<file path="config.mk">
export PLATFORM = ihp-sg13g2
export DESIGN_NAME = bp_update_ctrl_flat
export DESIGN_NICKNAME = d
export VERILOG_FILES = /design/src/rtl/bp_update_ctrl_if.sv /design/src/rtl/bp_update_ctrl.sv /design/src/flat_wrapper.sv
export SDC_FILE = /design/constraint.sdc
export NUM_CORES = 1
export LEC_CHECK = 0
export BUFFER_PORTS_ARGS = -buffer_cell sg13g2_buf_2
export CAP_MARGIN = 10
export CORE_ASPECT_RATIO = 1.1
export CORE_MARGIN = 25
export CORE_UTILIZATION = 40
export DETAILED_ROUTE_END_ITERATION = 16
export PLACE_DENSITY_LB_ADDON = 0.1
export REMOVE_ABC_BUFFERS = 1
export SYNTH_ARGS = -nofsm -noshare
export SYNTH_HDL_FRONTEND = slang
export SYNTH_SLANG_ARGS = --single-unit
</file>
<file path="constraint.sdc">
create_clock -name clk -period 2.7 [get_ports clk]
set_input_delay 0.405 -clock clk [delete_from_list [all_inputs] [get_ports clk]]
set_output_delay 0.405 -clock clk [all_outputs]
set_load 0.01 [all_outputs]
</file>
<file path="src/rtl/bp_update_ctrl_if.sv">
// EX-stage branch update bus between the pipeline and bp_update_ctrl.
// master: EX stage (drives the resolved branch, receives stall and redirect).
// slave:  bp_update_ctrl.
interface bp_update_ctrl_if;
  logic        br_valid_e;
  logic [31:0] br_pc_e;
  logic [31:0] br_target_e;
  logic        br_taken_e;
  logic        br_pred_taken_e;
  logic [31:0] br_pred_target_e;
  logic        stall_e;
  logic        redirect;
  logic [31:0] redirect_pc;

  modport master (
    output br_valid_e, br_pc_e, br_target_e, br_taken_e, br_pred_taken_e, br_pred_target_e,
    input  stall_e, redirect, redirect_pc
  );

  modport slave (
    input  br_valid_e, br_pc_e, br_target_e, br_taken_e, br_pred_taken_e, br_pred_target_e,
    output stall_e, redirect, redirect_pc
  );
endinterface

</file>
<file path="src/rtl/bp_update_ctrl.sv">
// Branch predictor table write-port controller.
// Sweeps the table clear after reset / on invalidate, queues EX updates in a
// 2-entry FIFO while the port is busy, and generates the misprediction redirect.
// Optional build macro: BP_STATS_EN adds the branch / mispredict counters.
module bp_update_ctrl #(
  parameter int unsigned IDX_W = 5
) (
  input  logic              clk,
  input  logic              rst_n,
  bp_update_ctrl_if.slave   ex,
  input  logic              inv_req,
  output logic              inv_ack,
  output logic              pred_en,
  output logic              busy,
  output logic              tbl_we,
  output logic [IDX_W-1:0]  tbl_idx,
  output logic              tbl_clear,
  output logic [31:0]       tbl_tag,
  output logic [31:0]       tbl_target,
  output logic              tbl_taken,
  output logic [31:0]       stat_branches,
  output logic [31:0]       stat_mispredicts
);

  typedef enum logic [0:0] {StSweep, StIdle} state_e;

  typedef struct packed {
    logic [31:0] pc;
    logic [31:0] target;
    logic        taken;
  } upd_t;

  // Counter carries one extra bit: value 2^IDX_W is the tail cycle in which the
  // last clear is on the port and nothing new is issued.
  localparam logic [IDX_W:0] SweepEnd = {1'b1, {IDX_W{1'b0}}};
  localparam logic [IDX_W:0] CntOne   = {{IDX_W{1'b0}}, 1'b1};

  state_e         state_q, state_d;
  logic [IDX_W:0] cnt_q, cnt_d;

  logic [1:0]     fcnt_q, fcnt_d;
  upd_t           ent0_q, ent0_d;
  upd_t           ent1_q, ent1_d;
  upd_t           in_upd;

  logic           wr_en, wr_clear;
  logic [IDX_W-1:0] wr_idx;
  upd_t           wr_upd;

  logic           tbl_we_q, tbl_clear_q, tbl_taken_q;
  logic [IDX_W-1:0] tbl_idx_q;
  logic [31:0]    tbl_tag_q, tbl_target_q;
  logic           inv_ack_q;

  logic           fifo_full;
  logic           stall;
  logic           accepted;
  logic           redirect_w;
  logic           inv_accept;

  assign in_upd    = {ex.br_pc_e, ex.br_target_e, ex.br_taken_e};
  assign fifo_full = (fcnt_q == 2'd2);

  // Only a sweep can fill the FIFO; in IDLE each cycle pops, so no stall there.
  assign stall      = ex.br_valid_e & fifo_full & (state_q == StSweep);
  assign accepted   = ex.br_valid_e & ~stall;
  assign redirect_w = accepted &
                      ((ex.br_taken_e != ex.br_pred_taken_e) |
                       (ex.br_taken_e & (ex.br_target_e != ex.br_pred_target_e)));

  assign ex.stall_e     = stall;
  assign ex.redirect    = redirect_w;
  assign ex.redirect_pc = ex.br_taken_e ? ex.br_target_e : ex.br_pc_e + 32'd4;

  // Requester holds inv_req through the ack cycle, so ignore it while acking.
  assign inv_accept = (state_q == StIdle) & inv_req & ~inv_ack_q;

  assign busy    = (state_q == StSweep);
  assign pred_en = (state_q == StIdle);
  assign inv_ack = inv_ack_q;

  assign tbl_we     = tbl_we_q;
  assign tbl_idx    = tbl_idx_q;
  assign tbl_clear  = tbl_clear_q;
  assign tbl_tag    = tbl_tag_q;
  assign tbl_target = tbl_target_q;
  assign tbl_taken  = tbl_taken_q;

  // FSM state and sweep counter register.
  always_ff @(posedge clk or negedge rst_n) begin
    if (!rst_n) begin
      state_q <= StSweep;
      cnt_q   <= '0;
    end else begin
      state_q <= state_d;
      cnt_q   <= cnt_d;
    end
  end

  // FSM next state: sweep runs to the tail cycle, invalidate restarts it at 0.
  always_comb begin
    state_d = state_q;
    cnt_d   = cnt_q;
    unique case (state_q)
      StSweep: begin
        if (cnt_q == SweepEnd) begin
          state_d = StIdle;
        end else begin
          cnt_d = cnt_q + CntOne;
        end
      end
      StIdle: begin
        if (inv_accept) begin
          state_d = StSweep;
          cnt_d   = '0;
        end
      end
      default: state_d = StSweep;
    endcase
  end

  // FSM outputs: pick this cycle's table write and the FIFO next state.
  always_comb begin
    wr_en    = 1'b0;
    wr_clear = 1'b0;
    wr_idx   = '0;
    wr_upd   = '0;
    fcnt_d   = fcnt_q;
    ent0_d   = ent0_q;
    ent1_d   = ent1_q;
    unique case (state_q)
      StSweep: begin
        if (!cnt_q[IDX_W]) begin
          wr_en    = 1'b1;
          wr_clear = 1'b1;
          wr_idx   = cnt_q[IDX_W-1:0];
        end
        if (ex.br_valid_e && !fifo_full) begin
          if (fcnt_q == 2'd0) begin
            ent0_d = in_upd;
          end else begin
            ent1_d = in_upd;
          end
          fcnt_d = fcnt_q + 2'd1;
        end
      end
      StIdle: begin
        if (inv_accept) begin
          // Invalidate supersedes queued and in-flight updates.
          fcnt_d = 2'd0;
        end else if (fcnt_q == 2'd0) begin
          if (ex.br_valid_e) begin
            wr_en  = 1'b1;
            wr_upd = in_upd;
            wr_idx = in_upd.pc[IDX_W+1:2];
          end
        end else begin
          wr_en  = 1'b1;
          wr_upd = ent0_q;
          wr_idx = ent0_q.pc[IDX_W+1:2];
          if (fcnt_q == 2'd2) begin
            ent0_d = ent1_q;
            if (ex.br_valid_e) begin
              ent1_d = in_upd;
            end else begin
              fcnt_d = 2'd1;
            end
          end else begin
            if (ex.br_valid_e) begin
              ent0_d = in_upd;
            end else begin
              fcnt_d = 2'd0;
            end
          end
        end
      end
      default: ;
    endcase
  end

  // FIFO storage, registered table write port and invalidate ack.
  always_ff @(posedge clk or negedge rst_n) begin
    if (!rst_n) begin
      fcnt_q       <= 2'd0;
      ent0_q       <= '0;
      ent1_q       <= '0;
      tbl_we_q     <= 1'b0;
      tbl_clear_q  <= 1'b0;
      tbl_idx_q    <= '0;
      tbl_tag_q    <= '0;
      tbl_target_q <= '0;
      tbl_taken_q  <= 1'b0;
      inv_ack_q    <= 1'b0;
    end else begin
      fcnt_q       <= fcnt_d;
      ent0_q       <= ent0_d;
      ent1_q       <= ent1_d;
      tbl_we_q     <= wr_en;
      tbl_clear_q  <= wr_clear;
      tbl_idx_q    <= wr_idx;
      tbl_tag_q    <= wr_upd.pc;
      tbl_target_q <= wr_upd.target;
      tbl_taken_q  <= wr_upd.taken;
      inv_ack_q    <= (state_q == StSweep) && (cnt_q == SweepEnd) && inv_req;
    end
  end

`ifdef BP_STATS_EN
  logic [31:0] stat_br_q;
  logic [31:0] stat_mp_q;

  // Accepted-branch and redirect counters, wrapping at 2^32.
  always_ff @(posedge clk or negedge rst_n) begin
    if (!rst_n) begin
      stat_br_q <= '0;
      stat_mp_q <= '0;
    end else begin
      if (accepted) begin
        stat_br_q <= stat_br_q + 32'd1;
      end
      if (redirect_w) begin
        stat_mp_q <= stat_mp_q + 32'd1;
      end
    end
  end

  assign stat_branches    = stat_br_q;
  assign stat_mispredicts = stat_mp_q;
`else
  assign stat_branches    = '0;
  assign stat_mispredicts = '0;
`endif

endmodule
</file>
<file path="src/flat_wrapper.sv">
// flat-port wrapper written by rule: the top's interface ports become plain ports
module bp_update_ctrl_flat 
#(
  parameter int unsigned IDX_W = 5
)
  (clk, rst_n, inv_req, inv_ack, pred_en, busy, tbl_we, tbl_idx, tbl_clear, tbl_tag, tbl_target, tbl_taken, stat_branches, stat_mispredicts, ex_br_valid_e, ex_br_pc_e, ex_br_target_e, ex_br_taken_e, ex_br_pred_taken_e, ex_br_pred_target_e, ex_stall_e, ex_redirect, ex_redirect_pc);
  bp_update_ctrl_if ex_i ();
  input  logic clk;
  input  logic rst_n;
  input  logic inv_req;
  output logic inv_ack;
  output logic pred_en;
  output logic busy;
  output logic tbl_we;
  output logic [IDX_W-1:0] tbl_idx;
  output logic tbl_clear;
  output logic [31:0] tbl_tag;
  output logic [31:0] tbl_target;
  output logic tbl_taken;
  output logic [31:0] stat_branches;
  output logic [31:0] stat_mispredicts;
  input wire logic [$bits(ex_i.br_valid_e)-1:0] ex_br_valid_e;
  input wire logic [$bits(ex_i.br_pc_e)-1:0] ex_br_pc_e;
  input wire logic [$bits(ex_i.br_target_e)-1:0] ex_br_target_e;
  input wire logic [$bits(ex_i.br_taken_e)-1:0] ex_br_taken_e;
  input wire logic [$bits(ex_i.br_pred_taken_e)-1:0] ex_br_pred_taken_e;
  input wire logic [$bits(ex_i.br_pred_target_e)-1:0] ex_br_pred_target_e;
  output wire logic [$bits(ex_i.stall_e)-1:0] ex_stall_e;
  output wire logic [$bits(ex_i.redirect)-1:0] ex_redirect;
  output wire logic [$bits(ex_i.redirect_pc)-1:0] ex_redirect_pc;
  assign ex_i.br_valid_e = ex_br_valid_e;
  assign ex_i.br_pc_e = ex_br_pc_e;
  assign ex_i.br_target_e = ex_br_target_e;
  assign ex_i.br_taken_e = ex_br_taken_e;
  assign ex_i.br_pred_taken_e = ex_br_pred_taken_e;
  assign ex_i.br_pred_target_e = ex_br_pred_target_e;
  assign ex_stall_e = ex_i.stall_e;
  assign ex_redirect = ex_i.redirect;
  assign ex_redirect_pc = ex_i.redirect_pc;
  bp_update_ctrl #(.IDX_W(IDX_W)) u_core (.clk(clk), .rst_n(rst_n), .ex(ex_i), .inv_req(inv_req), .inv_ack(inv_ack), .pred_en(pred_en), .busy(busy), .tbl_we(tbl_we), .tbl_idx(tbl_idx), .tbl_clear(tbl_clear), .tbl_tag(tbl_tag), .tbl_target(tbl_target), .tbl_taken(tbl_taken), .stat_branches(stat_branches), .stat_mispredicts(stat_mispredicts));
endmodule
</file>
==> impl_summary.md, run 1 <==
Setup path
The largest driver fanout on the critical path is 8. The nature of the critical path endpoint is an output pin. The worst register-to-register path begins at u_core.pred_en.

The worst setup path is of the in2out kind. The arrival time at the worst endpoint is about 1.8 ns. STA puts the critical path data required time at around 2.3 ns. The worst register-to-register path has a setup slack of approximately 0.83 ns. For this design, the slowest cell found on the critical path is nand4_1. The delay of the slowest critical-path stage is between 0.3 and 0.4 ns. The element type at the critical path start is a primary input. The most critical setup path has its startpoint at ex_br_pc_e[11]. Traced cell by cell, the critical path runs through buf_2 > nand4_1 > nor4_2 > buf_1 > nand4_1 > xnor2_1 > mux2_1 > buf_2.

Min path
The startpoint identified for the worst hold timing path is inv_req. The worst hold-check path type is in2reg.

Detailed routing
The wire length after detailed routing is roughly 48 mm. The number of routed nets with antenna violations is 0. Summing over every cut layer, the via total after detailed routing is a little under 8000. Dividing the detail-routed via count by the number of cells gives 6.12. The detailed router finished its first iteration with roughly 350 violations. Before antenna repair, the detailed router went through 4 iterations.

The number of remaining DRC errors is 0. Dividing the detail-routed wire length by the instance count gives 37.3 µm.

Synthesis
The number of warnings printed during yosys synthesis is 1. The synthesized cell area is between 15000 and 20000 µm². In the synthesized netlist the dominant register cell turns out to be dfrbpq_1. Of the synthesized area, sequential elements account for 53.0%. In this run, synthesis produced a sequential element count of ~210. After technology mapping, the gate count stands at ~1000. Counting distinct cell types in the post-synthesis netlist gives 32. The synthesized area divided by synthesized cell count is just under 20 µm².

STA
Setup violations remaining at the end of the flow were counted as 0. Setup repair after global routing left no endpoint under its margin. The worst pin sits at a relative slew slack of 82.6%. For the final database, setup skew stands at approximately 0.0062 ns. The slew at the pin with the worst max-slew slack is 0.436 ns. The worst path in the final design needs a cycle of about 2.2 ns, including I/O delays and setup.

The hold violation count in the final report came to 0. Derived from the worst setup path, the maximum achievable clock frequency is around 0.45 GHz. The worst path uses 83.0% of the clock period.

The count of pins over their slew limit was 0. The number of max-fanout violations in the final report is 0.

Power
Power spread over the standard cell area amounts to between 400 and 500 nW/µm². IR analysis of the VDD net gives a maximum drop of approximately 4300 µV. The design draws between 10 and 15 mW. For this design the static power due to leakage is between 1500 and 2000 nW.

Floorplanning
The die is around 280 µm tall. The area enclosed by the die boundary is 73600 µm². The placement row count is 61. The floorplan step set the die width to between 200 and 300 µm.

The tap cell count is 0. Once the floorplan was initialized, standard cells occupied roughly two fifths of the core. In this run the count of I/O pins placed on the die edge is between 200 and 300. The standard cell core area is around 48000 µm².

Flow run
The tool flagged a number of max-cap violations equal to 0.

CTS
The number of hold buffers added after CTS was 0. The clock tree from TritonCTS is done. The clock latency at the later pin of the worst-skew pair is around 0.31 ns. CTS saw roughly 210 sinks. The level count of the clock H-tree is 2. The clock tree buffer depth is 3.

After clock tree synthesis, the repair step resized 0 gates. The cell at the root of the clock tree is buf_8. TritonCTS created 32 clock buffers.

Clock-pin slew was measured on the worst setup and hold paths at 0.03 ns. The number of setup buffers added after CTS is 0.

Status
The run finished with clean final reports.

Placed design
The final weighted congestion in routability-driven placement is about 0.57. The count of port buffers added during placement is 210. The placement-stage cell area is 21600 µm².

The HPWL after detailed placement is roughly 38 mm.

Cells and area
The area growth from synthesis to final layout is 17.4%. The final layout contains ~1400 nets. In the layout the commonest cells are 220 x buf_2, 212 x dfrbpq_1, 198 x mux2_1. The finished cells cover 23000 µm². Leaving out fill and tap cells, the most frequent cell in the layout is buf_2. The number of antenna diodes in the final layout is 0.

Of the cells placed in the final design, the portion with a size suffix greater than 1 is approximately 20%. The filler cell count is about 2800.

GRT
Summed over all layers, the global routing overflow is 0. Across every metal layer, demand over resource in global routing totals 8.36%. Entering global routing, the biggest net connects 9 pins.

The number of global-route vias before repair is 8745. The initial antenna violation count came to 0. The first global-routing pass estimated around 70 mm of wire.
power breakdown:
| part | total (mW) | switching, mW | internal [mW] |
|---|---|---|---|
| sequential | 6.16 | 0.369 | 5.79 |
| clock | 2.55 | 0.912 | 1.64 |
| combinational | 2.28 | 1.09 | 1.20 |
cells by family after synthesis:
group | after synthesis | synth area share, %
and+or+nand+nor | 249 | 11.0
DFF | 212 | 53.0
muxes | 201 | 18.7
buffers and inverters | 163 | 7.17
AOI/OAI and AO/OA | 110 | 5.23
xor gates and xnor gates | 65 | 4.82
other | 1 | 0.0371
Yosys cell counts, types with 2 or more instances:
cell type | count | share of area [%]
or2_1 | 2 | 0.093
mux2_2 | 2 | 0.20
and4_1 | 4 | 0.30
nor2b_1 | 3 | 0.14
nand2_1 | 113 | 4.2
mux2_1 | 198 | 18
and2_1 | 7 | 0.32
nor2_1 | 8 | 0.30
nand2b_1 | 2 | 0.093
o21ai_1 | 37 | 1.7
or4_1 | 2 | 0.15
buf_2 | 21 | 0.97
a22oi_1 | 2 | 0.11
nand3_1 | 78 | 3.6
buf_8 | 9 | 1.1
xor2_1 | 48 | 3.6
nor4_1 | 9 | 0.50
nand4_1 | 13 | 0.72
a21oi_1 | 65 | 3.0
nor4_2 | 2 | 0.22
xnor2_1 | 17 | 1.3
dfrbpq_1 | 212 | 53
a21o_1 | 6 | 0.39
inv_1 | 5 | 0.14
buf_1 | 126 | 4.7
nor3_1 | 4 | 0.19
critical path, delay by kind of cell:
family        cells  cell delay, ns
xor+xnor          1            0.13
buf+inv           3            0.42
mux               1            0.13
simple gates      3            0.74
worst paths after layout:
check | endpoint | cells past startpoint
max | ex_redirect_pc[28] | 8
min | u_core.inv_ack | 2
max reg2reg | u_core.ent0_q[46] | 8
min reg2reg | u_core.tbl_target[16] | 2
max in group asynchronous | u_core.tbl_target[7] | 5
min in group asynchronous | u_core.tbl_tag[19] | 2
sequential cells by signal, summed over array words and instances, names as in the netlist:
name               count
u_core.tbl_tag        32
u_core.tbl_target     32
u_core.tbl_clear       1
u_core.tbl_taken       1
u_core.ent0_q         65
u_core.inv_ack         1
u_core.fcnt_q          2
u_core.cnt_q           6
u_core.tbl_idx         5
u_core.tbl_we          1
u_core.ent1_q         65
u_core.pred_en         1
area by class of cell:
| class | instances | area (µm²) | share of cell area (%) |
|---|---|---|---|
| clock buffer | 33 | 1390 | 6.04 |
| timing repair buffer | 343 | 2920 | 12.7 |
| multi-input combinational | 625 | 7790 | 33.9 |
| inverter | 5 | 27.2 | 0.118 |
| sequential | 212 | 10400 | 45.2 |
| clock inverter | 1 | 10.9 | 0.0474 |
| tie | 64 | 464 | 2.02 |
routing by layer:
metal   global-route usage [%]  vias to the layer above  wire length (µm)  part of all wire [%]
Metal1                       -                     4051                 -                     -
Metal2                    20.0                     3736             25100                    52
Metal3                    14.0                       59             22400                    47
Metal4                       0                        2               352                  0.74
Metal5                       0                        -                36                 0.075
stage by stage:
| stage | TNS, ns | util [%] | instances | setup WS [ns] | hold WS, ns |
|---|---|---|---|---|---|
| finish | 0 | 47.4 | 1283 | 0.459 | 0.258 |
| CTS | 0 | 47.4 | 1283 | 0.403 | 0.232 |
| detailed placement | 0 | 44.5 | 1249 | 0.406 | 0.286 |
| floorplan | -155.77 | - | 906 | -1.51 | 0.273 |
| global placement | 0 | 44.5 | 1247 | 0.440 | 0.281 |
| global route | 0 | 47.4 | 1283 | 0.290 | 0.224 |
(Power assumes the default switching activity.)
==> inputs of run 2 (changes only) <==
Clock period 2.7 ns to 2.15 ns, I/O delays scaled along.
==> run 2 against run 1 <==
First-iteration DRC count grew 33%; clock-buffer cell count is the same; power grew 26%; register-to-register slack lost 0.24 ns; sequential power grew 25%; non-clock buffer count grew 21; largest cell class unchanged; wire length grew 1.6%; hold slack lost 0.080 ns.
==> impl_summary.md, run 2 (same netlist as run 1, synthesis figures left out) <==
CTS
The cell at the root of the clock tree is buf_8. Once the clock tree was built, the resizer swapped 0 gates to a different size. For the worst-skew pair, the clock arrives at the later sink with an insertion delay of between 0.3 and 0.4 ns. The clock slew seen by the registers of the worst setup and hold paths is ~0.030 ns.

The number of CTS-inserted buffers is 32. Counting every sink on the clock net gives 212. The H-tree generated during clock tree synthesis spans 2 levels. The number of hold buffers added after CTS is 0.

In this run the deepest clock path goes through 3 buffers. The clock tree from TritonCTS is done. The number of buffers inserted to repair setup after CTS is 0.

GRT
The overall global routing resource usage is ~8.5%. The largest net degree at the start of global routing is 9. The leftover overflow at the end of global routing is 0. The initial antenna violation count came to 0.

The first global-routing pass estimated just over 70 mm of wire. The number of global-route vias before repair is around 8700.

STA
The tightest slew margin relative to the limit is a little under 90%. Final hold analysis gives a worst-case slack of 0.178 ns. The count of pins over their slew limit was 0.

The hold violation count in the final report is 0. The number of max-fanout violations in the final report is 0. The worst setup skew after layout is between 0.008 and 0.009 ns. The highest clock rate is around 0.51 GHz.

Setup repair after global routing left no endpoint under its margin. The final critical path takes up around nine tenths of the cycle. The smallest clock period supported by the final layout is computed as about 2.0 ns.

The number of failing setup endpoints in the final timing report is 0. At the pin with the least slew margin, the transition time is roughly 0.32 ns.

Floorplanning
The die height is 282 µm. Tap insertion was completed with 0 tapcells. The initial utilization of the core area, before any placement, comes to between 40% and 50%. The count of pins on the block boundary is 275. The floorplan step set the die width to between 200 and 300 µm. The placement row count is 61. In this run the standard cell core region covers 48500 µm². The floorplan step defined a die boundary enclosing around 74000 µm².

Detailed routing
The routed length per placed instance is roughly 37 µm. In this run, the number of DRC markers left after iteration 0 of detailed routing was 459. The via count normalized by instance count is a little over 6. The wire length after detailed routing is around 49 mm.

The iteration count of the initial detailed-routing pass is 4. The number of routed nets with antenna violations is 0. The number of remaining DRC errors is 0. The final route contains approximately 8000 vias.

Cells and area
The most common cell after layout, fill and taps aside is buf_2. The post-route netlist has 20.8% of its cells at a drive strength greater than 1. After routing the design area is 23200 µm². The library cells used most frequently in the layout, excluding fill and tap cells, are 224 x buf_2, 212 x dfrbpq_1, 198 x mux2_1. The repair_antennas step left the layout with diodes totalling 0. The number of non-filler instances in the completed layout is approximately 1300. The area growth from synthesis to final layout is 18.5%. In the final layout, the registers with the most flip-flops are u_core.ent0_q x65, u_core.ent1_q x65. The net count of the finished layout is about 1400.

Placed design
The placement-stage cell area is approximately 22000 µm². Input and output buffers added on the ports amount to between 200 and 250. The HPWL after detailed placement is about 39 mm. The total placed cells including tap cells is around 1300. The final weighted congestion in routability-driven placement is around 0.57.

Setup path
The largest driver fanout on the critical path is 8. The delay of the slowest critical-path stage is 0.24 ns. The worst setup path is captured at an output pin.

The critical path required time is roughly 1.8 ns. Walking the worst path, the cells encountered are buf_2 > nand4_1 > buf_1 > nor4_2 > buf_1 > nand4_1 > xnor2_1 > mux2_1 > buf_2. The largest individual stage delay along the critical path comes from the cell nor4_2. The setup path with the least slack is of type in2out. The arrival time at the worst endpoint is about 1.6 ns. The element type at the critical path start is a primary input.

Min path
In this run the worst hold path is classified as in2reg.

Power
For this design the ratio of total power to cell area is around 600 nW/µm². The maximum ir drop on the vdd rail is between 6000 and 7000 µV. The leakage power figure is 1720 nW.

Flow run
Max-cap violations in this run came to 0.

Status
The run finished with clean final reports.
[run 2: path summary, 6_finish.rpt]
check,depth (start not counted),slack (ns),start,end
hold reg to reg,2,0.30,u_core.ent0_q[14],u_core.tbl_target[13]
max in group asynchronous,4,1.22,rst_n,u_core.tbl_target[2]
setup / recovery,9,0.20,ex_br_pc_e[11],ex_redirect_pc[28]
setup reg to reg,6,0.59,u_core.pred_en,u_core.ent1_q[10]
min in group asynchronous,2,0.50,rst_n,u_core.tbl_target[11]
hold / removal,2,0.18,inv_req,u_core.inv_ack
[run 2: worst max-delay path, delay by kind of cell]
| family | cells | cell delay [ns] |
|---|---|---|
| xor gates and xnor gates | 1 | 0.13 |
| buffers and inverters | 4 | 0.55 |
| muxes | 1 | 0.12 |
| and+or+nand+nor | 3 | 0.51 |
[run 2: area by class of cell]
cell class	instances	area (µm²)
Fill cell	2830	25300
Sequential cell	212	10400
Multi-Input combinational cell	625	7790
Timing Repair Buffer	364	3140
Clock buffer	33	1390
Tie cell	64	464
Inverter	5	27.2
Clock inverter	1	10.9
[run 2: power by group]
part	switching, mW	total [mW]	internal, mW
clock	1.16	3.22	2.06
sequential	0.461	7.73	7.27
combinational	1.38	2.93	1.55
total	3.00	13.9	10.9
[run 2: per-stage QoR]
step,TNS (ns),setup slack (ns),util [%],power (mW)
after global routing,0,0.0150,47.9,14.5
after CTS,0,0.117,47.8,13.9
after floorplan,-216.96,-1.98,-,10.1
final,0,0.195,47.9,13.9
after detailed placement,0,0.120,44.9,10.7
after global placement,0,0.146,44.9,10.7
[run 2: metal layers]
| layer | up-vias | wire (µm) | global-route usage [%] |
|---|---|---|---|
| Metal5 | - | 0 | 0 |
| Metal4 | 0 | 1060 | 0.0291 |
| Metal3 | 102 | 22500 | 14.1 |
| Metal2 | 3793 | 25000 | 20.5 |
| Metal1 | 4087 | - | - |
==> inputs of run 3 (changes only) <==
Settings changed: ABC_AREA set to 1.
==> run 3 against run 2 <==
The flow now finishes with violations (negative setup slack); critical endpoint is now ex_redirect_pc[29]; final area fell by 0.45%; utilization rose by 2.7 points; setup slack got worse by 0.86 ns; wire length rose by 0.14%; via count rose by 16%; power rose by 5.0%.
==> impl_summary.md, run 3 <==
Synthesis
Synthesis produced a netlist whose cell count is roughly 1200. After synthesis, the most frequently instantiated cells are 212 x dfrbpq_1, 194 x nand2_1, 171 x o21ai_1. In this run, synthesis produced a sequential element count of roughly 210. The largest total area in the synthesized netlist belongs to dfrbpq_1. Summing the sequential cell areas from Yosys gives between 50% and 60% of the chip area. The synthesized cell area is 18600 µm².

The number of unique standard cell types used by synthesis is 23. For this run, the number of Yosys warnings is 1. After synthesis, the cell types taking the most area are dfrbpq_1 56%, o21ai_1 8.4%, nand2_1 7.6%, nor2_1 6.1%, buf_1 5.5%. The flip-flop cell with the highest count after synthesis is dfrbpq_1. Summed over its instances, the top area cell type makes up between 50% and 60% of the synthesized netlist area. Among all cell types in the netlist, the one instantiated most often is dfrbpq_1. The synthesized area divided by synthesized cell count is between 15 and 20 µm².

STA
Measured against its own limit, the worst slew margin works out to about four fifths. The worst setup skew after layout is around 0.007 ns. Setup repair after global routing could not meet its margin everywhere. The number of max-fanout violations in the final report is 0.

The slew at the pin with the worst max-slew slack is between 0.4 and 0.5 ns. The count of pins over their slew limit is 0. Setup violations remaining at the end of the flow were counted as 16.

The post-route worst setup slack is -0.670 ns. The highest clock rate is 0.355 GHz. On the final layout, the worst hold slack is 0.208 ns.

The hold violation count in the final report came to 0. The final period demand of the worst path is between 2 and 3 ns. The worst path uses 131% of the clock period.

Min path
The worst hold path begins at inv_req. The worst hold-check path type is in2reg. The cell depth of the worst min-delay path is 3.

Floorplanning
The region available for standard cell placement spans approximately 46000 µm². The starting density of the core is approximately two fifths. The die is about 260 µm wide. The area enclosed by the die boundary is slightly above 70000 µm². The count of pins on the block boundary is between 200 and 300.

The placement row count is ~60. From bottom edge to top edge, the die measures around 280 µm. The flow inserted 0 tap cells.

Placed design
Port buffering added 210 buffers. The wire-length estimate of the detail-placed layout is between 30 and 40 mm. Once placement finished, the instance area stood at between 20000 and 25000 µm². Before CTS, the worst setup slack after placement is -0.690 ns. The final weighted congestion in routability-driven placement is roughly 0.57.

Detailed routing
The via count normalized by instance count is about 5.8. The routed layout has between 9000 and 10000 vias. The Metal2 wire length is 24.9 mm. For this block, the initial DRC count from the detailed router was 532. The iteration count of the initial detailed-routing pass is 5. The Metal4 routed wirelength is between 600 and 700 µm. The top layer used by detailed routing is Metal5. The number of remaining DRC errors is 0. After detailed routing, the average wire length per cell comes to slightly above 30 µm. The detailed-routed wire length on Metal3 is between 20 and 25 mm. The wire length after detailed routing is 48.7 mm.

The count of nets left with antenna violations once routing finished came out at 0.

Setup path
For flop-to-flop paths, the worst setup slack is ~0.38 ns. The critical path required time is 1.83 ns. Counting cells, the worst reg-to-reg path comes to 8. STA puts the critical path data arrival time at around 2.5 ns. STA classifies the critical path startpoint as a primary input. The critical path in this run is classified as in2out. The critical path launch point is ex_br_pc_e[2]. STA classifies the critical path endpoint as an output pin. In this run the critical register-to-register path is launched from u_core.pred_en.

Along the worst path, the maximum fanout reaches 4. The worst flop-to-flop path endpoint is u_core.ent1_q[52]. The end point of the critical path is ex_redirect_pc[29].

CTS
The clock tree from TritonCTS is done. The tree is rooted in a buf_8. The number of clock buffers added by TritonCTS is 32.

The clock slew seen by the registers of the worst setup and hold paths is approximately 0.030 ns. The clock net in this run drives a total of between 200 and 250 sinks. The H-tree generated during clock tree synthesis spans 2 levels. Counting along the longest clock path gives a buffer depth of 3.

The clock latency at the later pin of the worst-skew pair is 0.30 ns.

GRT
The initial antenna violation count is 0. Entering global routing, the biggest net connects 9 pins. Summed over all layers, the global routing overflow is 0.

The first-pass GRT wire length is 70.2 mm. The number of global-route vias before repair is between 9000 and 10000. The overall global routing resource usage is 8.82%.

Status
The final reports fail on negative setup slack. The run finished, with violations left.

Cells and area
The layout net count is about 1700. The number of antenna repair diodes is 0. The ratio of cells with drive above 1 in the final layout is between 15 and 20%. In the layout the commonest cells are 219 x buf_2, 212 x dfrbpq_1, 192 x buf_1. The design area is approximately 23000 µm². The area growth from synthesis to layout is 24.4%. In the final layout, the registers with the most flip-flops are u_core.ent0_q x65, u_core.ent1_q x65. Fill cells in the final layout number ~2700. The most common cell after layout, fill and taps aside is buf_2.

Flow run
Across the run, the number of max-cap violations was 0.

Power
The maximum ir drop on the vdd rail is approximately 20000 µV. The overall power consumption is 14.6 mW. For this design the ratio of total power to cell area is ~630 nW/µm². In this run the static leakage power is 1540 nW.
==> run 3: per-layer routing <==
metal | vias to the layer above | GRT usage, %
Metal1 | 4845 | -
Metal3 | 107 | 15.2
Metal5 | - | 0
Metal4 | 2 | 0
Metal2 | 4295 | 20.5
==> run 3: cell type report <==
| class | count | area [µm²] | share of cell area [%] |
|---|---|---|---|
| Timing Repair Buffer | 423 | 3650 | 15.8 |
| Clock buffer | 33 | 1390 | 6.01 |
| Inverter | 98 | 555 | 2.40 |
| Tie cell | 64 | 464 | 2.01 |
| Multi-Input combinational cell | 763 | 6650 | 28.8 |
| Sequential cell | 212 | 10400 | 45.0 |
| Clock inverter | 1 | 10.9 | 0.0471 |
==> run 3: how the worst min path moves through the flow <==
stage,endpoint,slack [ns]
final,u_core.inv_ack,0.21
after CTS,u_core.inv_ack,0.18
after floorplan,u_core.ent1_q[0],0.27
after global routing,u_core.tbl_tag[21],0.19
after detailed placement,u_core.ent1_q[26],0.28
after global placement,u_core.ent1_q[9],0.28
==> run 3: repair_timing <==
action | in CTS | in global routing
cloned | 0 | 0
endpoints found under the hold margin | 0 | 0
gates resized for setup | 9 | 24
setup buffers | 17 | 14
pin swaps | 3 | 8
hold buffers | 0 | 0
setup endpoints to repair | 16 | 39
==> run 3: cells by family after synthesis <==
| family | Yosys count | share of synthesized area (%) |
|---|---|---|
| muxes | 1 | 0.0977 |
| other | 1 | 0.0391 |
| AOI/OAI and AO/OA | 317 | 16.3 |
| and+or+nand+nor | 430 | 18.0 |
| xor gates and xnor gates | 15 | 1.17 |
| DFF | 212 | 55.9 |
| buffers and inverters | 239 | 8.47 |
==> run 3: through the flow <==
stage          setup TNS, ns  utilization, %  std cells
2_1_floorplan        -428.98               -       1137
3_3_place_gp           -5.99            46.8       1543
3_5_place_dp           -6.54            46.8       1543
4_1_cts                -8.07            50.2       1590
5_1_grt               -12.03            50.5       1594
6_report               -6.98            50.5       1594
==> run 3: power breakdown <==
part	internal [mW]	total [mW]	switching (mW)
logic	1.27	3.26	1.99
clock network	2.06	3.20	1.14
registers	7.62	8.11	0.493
total	10.9	14.6	3.63
==> run 3: worst max-delay path, cell delays in order <==
cell and delay [ns]:
buf_16 0.05, nand3_1 0.11, buf_8 0.11, nor3_2 0.14
nand4_1 0.16, nor3_2 0.20, nand4_1 0.18, nor3_2 0.11
nand4_1 0.16, nor3_2 0.14, nand4_1 0.12, buf_4 0.12
nor3_2 0.10, buf_2 0.12, nand2_2 0.06, nand2_2 0.04
nand3_1 0.07, o21ai_1 0.06, buf_2 0.12
